$ cat src/rtl/sum_result_buffer.sv
// sum_result_buffer: captures every adder result into a small FIFO, re-presents
// results on a valid/ready handshake, accumulates every popped result and
// reports overflow through a sticky flag plus a saturating drop counter.
module sum_result_buffer #(
    parameter int W     = 20,
    parameter int DEPTH = 4,
    parameter int ACC_W = 32,
    localparam int CW   = $clog2(DEPTH) + 1
) (
    input  logic             clk,
    input  logic             rst_n,
    input  logic             in_valid,
    input  logic [W-1:0]     in_data,
    input  logic             clr,
    output logic             out_valid,
    input  logic             out_ready,
    output logic [W-1:0]     out_data,
    output logic [ACC_W-1:0] acc,
    output logic [CW-1:0]    count,
    output logic             full,
    output logic             empty,
    output logic             overflow,
    output logic [7:0]       drop_cnt
);

    localparam int AW = $clog2(DEPTH);

    logic [W-1:0]  mem [DEPTH];
    logic [AW-1:0] wptr;
    logic [AW-1:0] rptr;

    logic do_pop;
    logic do_push;
    logic do_drop;

    // Status flags come straight from the registered occupancy.
    assign full      = (count == CW'(DEPTH));
    assign empty     = (count == '0);
    assign out_valid = !empty;
    assign out_data  = mem[rptr];

    // Handshake decode; clr suppresses every state-changing action.
    // NOTE: every signal written here gets a default first so no latch is inferred.
    always_comb begin
        do_pop  = 1'b0;
        do_push = 1'b0;
        do_drop = 1'b0;
        if (!clr) begin
            do_pop = out_valid && out_ready;
            if (in_valid) begin
                // A pop in the same cycle frees the slot the new entry takes.
                if (!full || do_pop) begin
                    do_push = 1'b1;
                end else begin
                    do_drop = 1'b1;
                end
            end
        end
    end

    // Storage array: written at wptr on every accepted push; cleared only by reset.
    // NOTE: the array is reset so out_data reads 0 after reset; clr leaves it alone.
    always_ff @(posedge clk or negedge rst_n) begin
        if (!rst_n) begin
            for (int i = 0; i < DEPTH; i++) begin
                mem[i] <= '0;
            end
        end else if (do_push) begin
            mem[wptr] <= in_data;
        end
    end

    // Pointers and occupancy; pointers wrap naturally because DEPTH is a power of two.
    // NOTE: sequential state uses non-blocking assignments only.
    always_ff @(posedge clk or negedge rst_n) begin
        if (!rst_n) begin
            wptr  <= '0;
            rptr  <= '0;
            count <= '0;
        end else if (clr) begin
            wptr  <= '0;
            rptr  <= '0;
            count <= '0;
        end else begin
            if (do_push) begin
                wptr <= wptr + AW'(1);
            end
            if (do_pop) begin
                rptr <= rptr + AW'(1);
            end
            case ({do_push, do_pop})
                2'b10:   count <= count + CW'(1);
                2'b01:   count <= count - CW'(1);
                default: count <= count;
            endcase
        end
    end

    // Running sum of popped entries; wraps modulo 2^ACC_W by construction.
    always_ff @(posedge clk or negedge rst_n) begin
        if (!rst_n) begin
            acc <= '0;
        end else if (clr) begin
            acc <= '0;
        end else if (do_pop) begin
            acc <= acc + ACC_W'(out_data);
        end
    end

    // Overflow reporting: sticky flag plus drop counter that holds at 255.
    always_ff @(posedge clk or negedge rst_n) begin
        if (!rst_n) begin
            overflow <= 1'b0;
            drop_cnt <= '0;
        end else if (clr) begin
            overflow <= 1'b0;
            drop_cnt <= '0;
        end else if (do_drop) begin
            overflow <= 1'b1;
            if (drop_cnt != 8'hFF) begin
                drop_cnt <= drop_cnt + 8'd1;
            end
        end
    end

endmodule

$ cat config.mk
export PLATFORM = ihp-sg13g2
export DESIGN_NAME = sum_result_buffer
export DESIGN_NICKNAME = d
export VERILOG_FILES = /design/src/rtl/sum_result_buffer.sv
export SDC_FILE = /design/constraint.sdc
export NUM_CORES = 1
export LEC_CHECK = 0
export ABC_AREA = 1
export BUFFER_PORTS_ARGS = -buffer_cell sg13g2_buf_2
export CAP_MARGIN = 0
export CORE_ASPECT_RATIO = 2
export CORE_UTILIZATION = 52
export DETAILED_ROUTE_END_ITERATION = 10
export GPL_ROUTABILITY_DRIVEN = 0
export PLACE_DENSITY = 0.8
export SYNTH_ARGS = -nofsm -noshare
export SYNTH_HDL_FRONTEND = slang
export SYNTH_SLANG_ARGS = --single-unit
$ cat constraint.sdc
create_clock -name clk -period 2.6 [get_ports clk]
set_input_delay 0.52 -clock clk [delete_from_list [all_inputs] [get_ports clk]]
set_output_delay 0.52 -clock clk [all_outputs]
set_load 0.005 [all_outputs]
==> flow_metrics.env, run 1 <==
export IMPL_synthCells=817
export IMPL_start_util_pct=52.7
export IMPL_skew_ns=0.0127
export IMPL_powerDensity_nw_per_um2=519
export IMPL_worstSetupPathType="flip-flop to flip-flop"
export IMPL_die_area_um2=36200
export IMPL_fin_crit_sh_pct=95.7
export IMPL_final_nets=1039
export IMPL_cts_buffer_depth=3
export IMPL_routed_wl_um=26100
export IMPL_drv_cap=0
export IMPL_track_usage_pct=9.63
export IMPL_taps=0
export IMPL_synthTopCellsByCount="dfrbpq_1, nand2_1, inv_1, a21oi_1, o21ai_1"
export IMPL_r2r_end="acc[21]"
export IMPL_cts_max_level=5
export IMPL_crit_slowest_cell="dfrbpq_2"
export IMPL_p_clk_share_pct=32.8
export IMPL_grt_max_degree=17
export IMPL_fin_crit_ns=2.49
export IMPL_hold_buffers=0
export IMPL_rr_worst_depth=29
export IMPL_critPathRequiredTime_ns=2.83
export IMPL_yosys_area_top_type="dfrbpq_1"
export IMPL_worst_pin_slew_ns=0.508
export IMPL_synth_most_common_cell="dfrbpq_1"
export IMPL_start_kind="flip-flop"
export IMPL_power_mw=7.76
export IMPL_chipWidth_um=144
export IMPL_place_inst=945
export IMPL_r2r_start="rptr[0]"
export IMPL_p_comb_share_pct=22.0
export IMPL_holdCritPathClass="flip-flop to flip-flop"
export IMPL_crit_path_end="acc[21]"
export IMPL_wl_metal3_um=9980
export IMPL_first_global_vias=5867
export IMPL_rows=57
export IMPL_startpoint="rptr[0]"
export IMPL_final_util_pct=64.3
export IMPL_p_seq_share_pct=45.2
export IMPL_cpPeakStageDelay_ns=0.23
export IMPL_antenna_found_initial=0
export IMPL_cts_buffers=49
export IMPL_leakage_nw=619
export IMPL_end_kind="flip-flop"
export IMPL_ir_drop_mv=6.72
export IMPL_drive_above_1_share_pct=19.6
export IMPL_drt_metal2_wl_um=14600
export IMPL_dp_hpwl_um=19200
export IMPL_portBuffers=91
export IMPL_hold_viol_final=0
export IMPL_drv_fanout=1
export IMPL_placed_cell_area_um2=13300
export IMPL_syn_to_final_growth_pct=22.0
export IMPL_cts_tree="done"
export IMPL_p_int_mw=5.86
export IMPL_fin_tns_setup_ns=0
export IMPL_drtPass1Iterations=4
export IMPL_seq_area_frac_synth_pct=51.1
export IMPL_antenna_left=0
export IMPL_fp_dieH_um=252
export IMPL_swShare_pct=24.5
export IMPL_maxSlewViolCount=0
export IMPL_cp_arrival_ns=2.72
export IMPL_pin_count=92
export IMPL_syn_nets=842
export IMPL_first_iter_violations=440
export IMPL_failed_checks="fanout limit"
export IMPL_grt_ovfl_total=0
export IMPL_clockRootBuffer="buf_8"
export IMPL_nFillCells=1186
export IMPL_synth_top_area_share_pct=51.1
export IMPL_timing_fmax_mhz=402
export IMPL_grt_pass1_wl_um=39900
export IMPL_core_um2=23300
export IMPL_drc=0
export IMPL_syn_area_um2=12300
export IMPL_wl_metal4_um=1500
export IMPL_synth_flop_cell="dfrbpq_1"
export IMPL_cts_sinks=128
export IMPL_fin_cells=1012
export IMPL_switchingPower_mw=1.90
export IMPL_fin_area_um2=15000
export IMPL_wl_per_cell_um=25.7
export IMPL_n_antenna_cell=0
export IMPL_via_count=6267
export IMPL_cp_max_fo=8
export IMPL_crit_top_cell="nand2_2"
export IMPL_yosys_register_bits=128
export IMPL_reg2reg_slack_ns=0.11
export IMPL_synth_top_cells_by_area="dfrbpq_1, nand2_1, a21oi_1, o21ai_1, nor2_1"
export IMPL_path_clk_slew_ns=0.02
export IMPL_ys_types=33
export IMPL_synth_warning_count=1
export IMPL_via_per_inst=6.19
export IMPL_avgSynthCellArea_um2=15.0
export IMPL_setup_viol=0
export IMPL_timing_slew_headroom_pct=79.7
export IMPL_clock_latency_ns=0.37
export IMPL_status="finished with violations"
worst min-delay path by stage:
stage | startpoint | endpoint | depth (start not counted)
final | mem[64] | mem[64] | 2
after floorplan | mem[63] | mem[63] | 2
after global placement | mem[63] | mem[63] | 2
after global routing | mem[63] | mem[63] | 2
after detailed placement | mem[63] | mem[63] | 2
after CTS | mem[63] | mem[63] | 2
registers in the layout (all words and copies together), names as in the netlist:
register  cells
mem          80
acc          32
drop_cnt      8
count         3
rptr          2
wptr          2
overflow      1
layout make-up:
type,instances,area [um^2],share of cell area (%)
Inverter,113,626,4.19
Timing Repair Buffer,181,1550,10.3
Sequential cell,128,6270,41.9
Multi-Input combinational cell,541,5000,33.5
Clock buffer,49,1500,10.1
per-stage QoR:
step / setup slack, ns / hold slack, ns
floorplan: 0.356 / 0.268
global placement: 0.0497 / 0.277
detailed placement: -0.0434 / 0.282
CTS: 0.00467 / 0.289
global route: -0.0708 / 0.307
finish: 0.112 / 0.288
power by group through the flow:
| stage | combinational, mW | sequential, mW | clock (mW) |
|---|---|---|---|
| global route | 1.90 | 3.54 | 2.65 |
| finish | 1.71 | 3.50 | 2.55 |
| floorplan | 1.12 | 3.47 | 0 |
| detailed placement | 1.60 | 3.52 | 0 |
| global placement | 1.55 | 3.51 | 0 |
| CTS | 1.63 | 3.51 | 2.55 |
worst max-delay path, delay by kind of cell, from the launching register on:
kind | cells | cell delay (ns)
AND/OR/NAND/NOR | 24 | 1.70
buffers and inverters | 3 | 0.27
flip-flops | 1 | 0.23
AO/OA/AOI/OAI | 2 | 0.14
cell usage in the layout (no fill, tap or decap), types with 2 or more instances in the layout:
cell,n
nor3_1,17
nand2b_1,8
nor3_2,2
xor2_1,7
buf_1,71
a21o_1,2
inv_1,109
nor2_1,85
dfrbpq_1,127
buf_16,16
a21oi_1,93
nand2_1,114
xnor2_1,3
buf_2,107
and3_1,2
buf_8,35
nand3b_1,4
o21ai_1,91
nor2b_1,14
and2_1,2
inv_2,3
nand2_2,24
a22oi_1,3
nor2b_2,5
mux2_1,30
a21oi_2,2
nand3_1,29
cells by family after synthesis:
logic type | count (synthesis) | share of synthesized area, %
buf+inv | 148 | 8.36
xor+xnor | 10 | 1.18
mux | 30 | 4.44
simple gates | 310 | 20.6
compound gates | 191 | 14.3
flops | 128 | 51.1
per-layer routing:
| layer | track usage, % | vias up | part of all wire (%) |
|---|---|---|---|
| Metal5 | 0 | - | 0.088 |
| Metal4 | 0.109 | 6 | 5.7 |
| Metal3 | 13.1 | 267 | 38 |
| Metal2 | 26.5 | 2862 | 56 |
| Metal1 | - | 3132 | - |
timing repair:
| item | in CTS | in global routing |
|---|---|---|
| gates resized for setup | 3 | 18 |
| setup buffers | 0 | 18 |
| gates cloned | 0 | 0 |
| pin swaps | 0 | 9 |
| endpoints found under the setup margin | 7 | 17 |
| hold endpoints to repair | 0 | 0 |
(Power assumes the default switching activity.)
==> inputs of run 2 (changes only) <==
--- a/config.mk
+++ b/config.mk
@@ -10,9 +10,10 @@
 export CAP_MARGIN = 0
 export CORE_ASPECT_RATIO = 2
 export CORE_UTILIZATION = 52
+export CTS_CLUSTER_SIZE = 4
 export DETAILED_ROUTE_END_ITERATION = 10
 export GPL_ROUTABILITY_DRIVEN = 0
-export PLACE_DENSITY = 0.8
+export PLACE_DENSITY = 0.75
 export SYNTH_ARGS = -nofsm -noshare
 export SYNTH_HDL_FRONTEND = slang
 export SYNTH_SLANG_ARGS = --single-unit
==> run 2 against run 1 <==
Compared with the run above:
- the flow still finishes with violations (fanout limit)
- sequential share of layout area increased by 0.13 points
- total power decreased by 0.88%
- highest routed layer unchanged
- sequential power about the same
- critical endpoint is now acc[19]
- register-to-register slack got worse by 0.02 ns
- largest power group unchanged
==> flow_metrics.env, run 2 (synthesis results as in run 1) <==
export IMPL_status="finished with violations"
export IMPL_failed_checks="fanout limit"
export IMPL_ir_drop_mv=6.04
export IMPL_top_regs="mem x80, acc x32, drop_cnt x8"
export IMPL_setup_slack_ns=0.0964
export IMPL_fin_crit_sh_pct=96.3
export IMPL_taps=0
export IMPL_grt_max_degree=17
export IMPL_cpPeakStageDelay_ns=0.24
export IMPL_fin_area_um2=14900
export IMPL_leakage_nw=616
export IMPL_grt_pass1_wl_um=38200
export IMPL_grt_use_metal3_pct=13.1
export IMPL_core_um2=23300
export IMPL_powerDensity_nw_per_um2=516
export IMPL_use_metal2_pct=24.0
export IMPL_drv_fanout=1
export IMPL_fp_dieH_um=252
export IMPL_start_kind="flip-flop"
export IMPL_antenna_left=0
export IMPL_dp_hpwl_um=18600
export IMPL_via_count=6057
export IMPL_worst_pin_slew_ns=0.517
export IMPL_skew_ns=0.00976
export IMPL_first_global_vias=5793
export IMPL_hold_buffers=0
export IMPL_crit_slowest_cell="dfrbpq_2"
export IMPL_routed_wl_um=24800
export IMPL_cts_max_level=5
export IMPL_cts_buffer_depth=3
export IMPL_mostFrequentLayoutCell="dfrbpq_1"
export IMPL_grt_metal4_usage_pct=0.605
export IMPL_rows=57
export IMPL_grt_busiest_layer="Metal2"
export IMPL_timing_fmax_mhz=399
export IMPL_start_util_pct=52.7
export IMPL_grt_ovfl_total=0
export IMPL_fin_crit_ns=2.50
export IMPL_final_nets=1040
export IMPL_cts_buffers=49
export IMPL_path_clk_slew_ns=0.02
export IMPL_drive_above_1_share_pct=18.2
export IMPL_cts_sinks=128
export IMPL_pin_count=92
export IMPL_via_per_inst=5.98
export IMPL_pre_cts_ws_ns=0.0446
export IMPL_maxSlewViolCount=0
export IMPL_setup_viol=0
export IMPL_track_usage_pct=9.19
export IMPL_clockRootBuffer="buf_8"
export IMPL_critPathRequiredTime_ns=2.84
export IMPL_drtPass1Iterations=5
export IMPL_clock_latency_ns=0.37
export IMPL_first_iter_violations=368
export IMPL_worstSetupPathType="flip-flop to flip-flop"
export IMPL_top_register="mem"
export IMPL_n_antenna_cell=0
export IMPL_fin_tns_setup_ns=0
export IMPL_drv_cap=0
export IMPL_placed_cell_area_um2=13300
export IMPL_final_cell_mix="dfrbpq_1, nand2_1, inv_1"
export IMPL_chipWidth_um=144
export IMPL_rsz0062_at_grt="true"
export IMPL_end_kind="flip-flop"
export IMPL_die_area_um2=36200
export IMPL_hold_ws_ns=0.292
export IMPL_crit_top_cell="nand2_1"
export IMPL_drc=0
export IMPL_antenna_found_initial=0
export IMPL_syn_to_final_growth_pct=21.6
export IMPL_hold_viol_final=0
export IMPL_wl_per_cell_um=24.5
export IMPL_holdCritPathClass="flip-flop to flip-flop"
export IMPL_cp_max_fo=7
export IMPL_timing_slew_headroom_pct=79.4
export IMPL_largest_reg_flops=80
export IMPL_portBuffers=91
export IMPL_cts_tree="done"
export IMPL_cp_arrival_ns=2.74
## run 2: cell types whose count changed in the layout (fill, tap and decap cells not counted), sizes merged
cell and change:
buf +1
## run 2: critical path, delay by kind of cell (launching register included)
family                 cells  cell delay, ns
XOR/XNOR                   1            0.10
buffers and inverters      2            0.21
AO/OA/AOI/OAI              2            0.29
AND/OR/NAND/NOR           21            1.56
flip-flops                 1            0.24
## run 2: area by class of cell
class	count	area (um^2)
Fill cell	1215	8360
Sequential cell	128	6270
Clock buffer	49	1500
Timing Repair Buffer	182	1520
Inverter	113	630
Multi-Input combinational cell	541	4980
## run 2: where the power goes
part,total [mW],internal [mW],switching [mW]
combinational,1.65,0.680,0.967
sequential,3.51,3.33,0.172
clock,2.54,1.82,0.718
## run 2: metrics by stage
| step | cells | power (mW) | util, % |
|---|---|---|---|
| final | 1013 | 7.69 | 64.1 |
| after global routing | 1013 | 8.04 | 64.1 |
| after CTS | 1000 | 7.67 | 63.5 |
| after detailed placement | 951 | 5.11 | 57.0 |
| after global placement | 951 | 5.07 | 57.0 |
| after floorplan | 817 | 4.58 | - |
## run 2: timing repair
item / 4_1_cts / 5_1_grt
resized for setup: 0 / 15
setup buffers: 0 / 13
setup endpoints to repair: 0 / 15
## run 2: worst paths after layout
kind / start / end / slack [ns] / depth (start not counted)
min in group asynchronous: rst_n / drop_cnt[0] / 0.42 / 1
max in group asynchronous: rst_n / mem[48] / 1.51 / 4
hold reg to reg: mem[77] / mem[77] / 0.29 / 2
setup / recovery: rptr[0] / acc[19] / 0.1 / 26
hold / removal: mem[77] / mem[77] / 0.29 / 2
setup reg to reg: rptr[0] / acc[19] / 0.1 / 26
## run 2: metal layers
| metal | part of all wire, % | routed length [um] | vias to the layer above |
|---|---|---|---|
| Metal1 | - | - | 3148 |
| Metal3 | 40 | 9870 | 219 |
| Metal4 | 5.8 | 1430 | 6 |
| Metal5 | 0.16 | 40 | - |
| Metal2 | 54 | 13400 | 2684 |
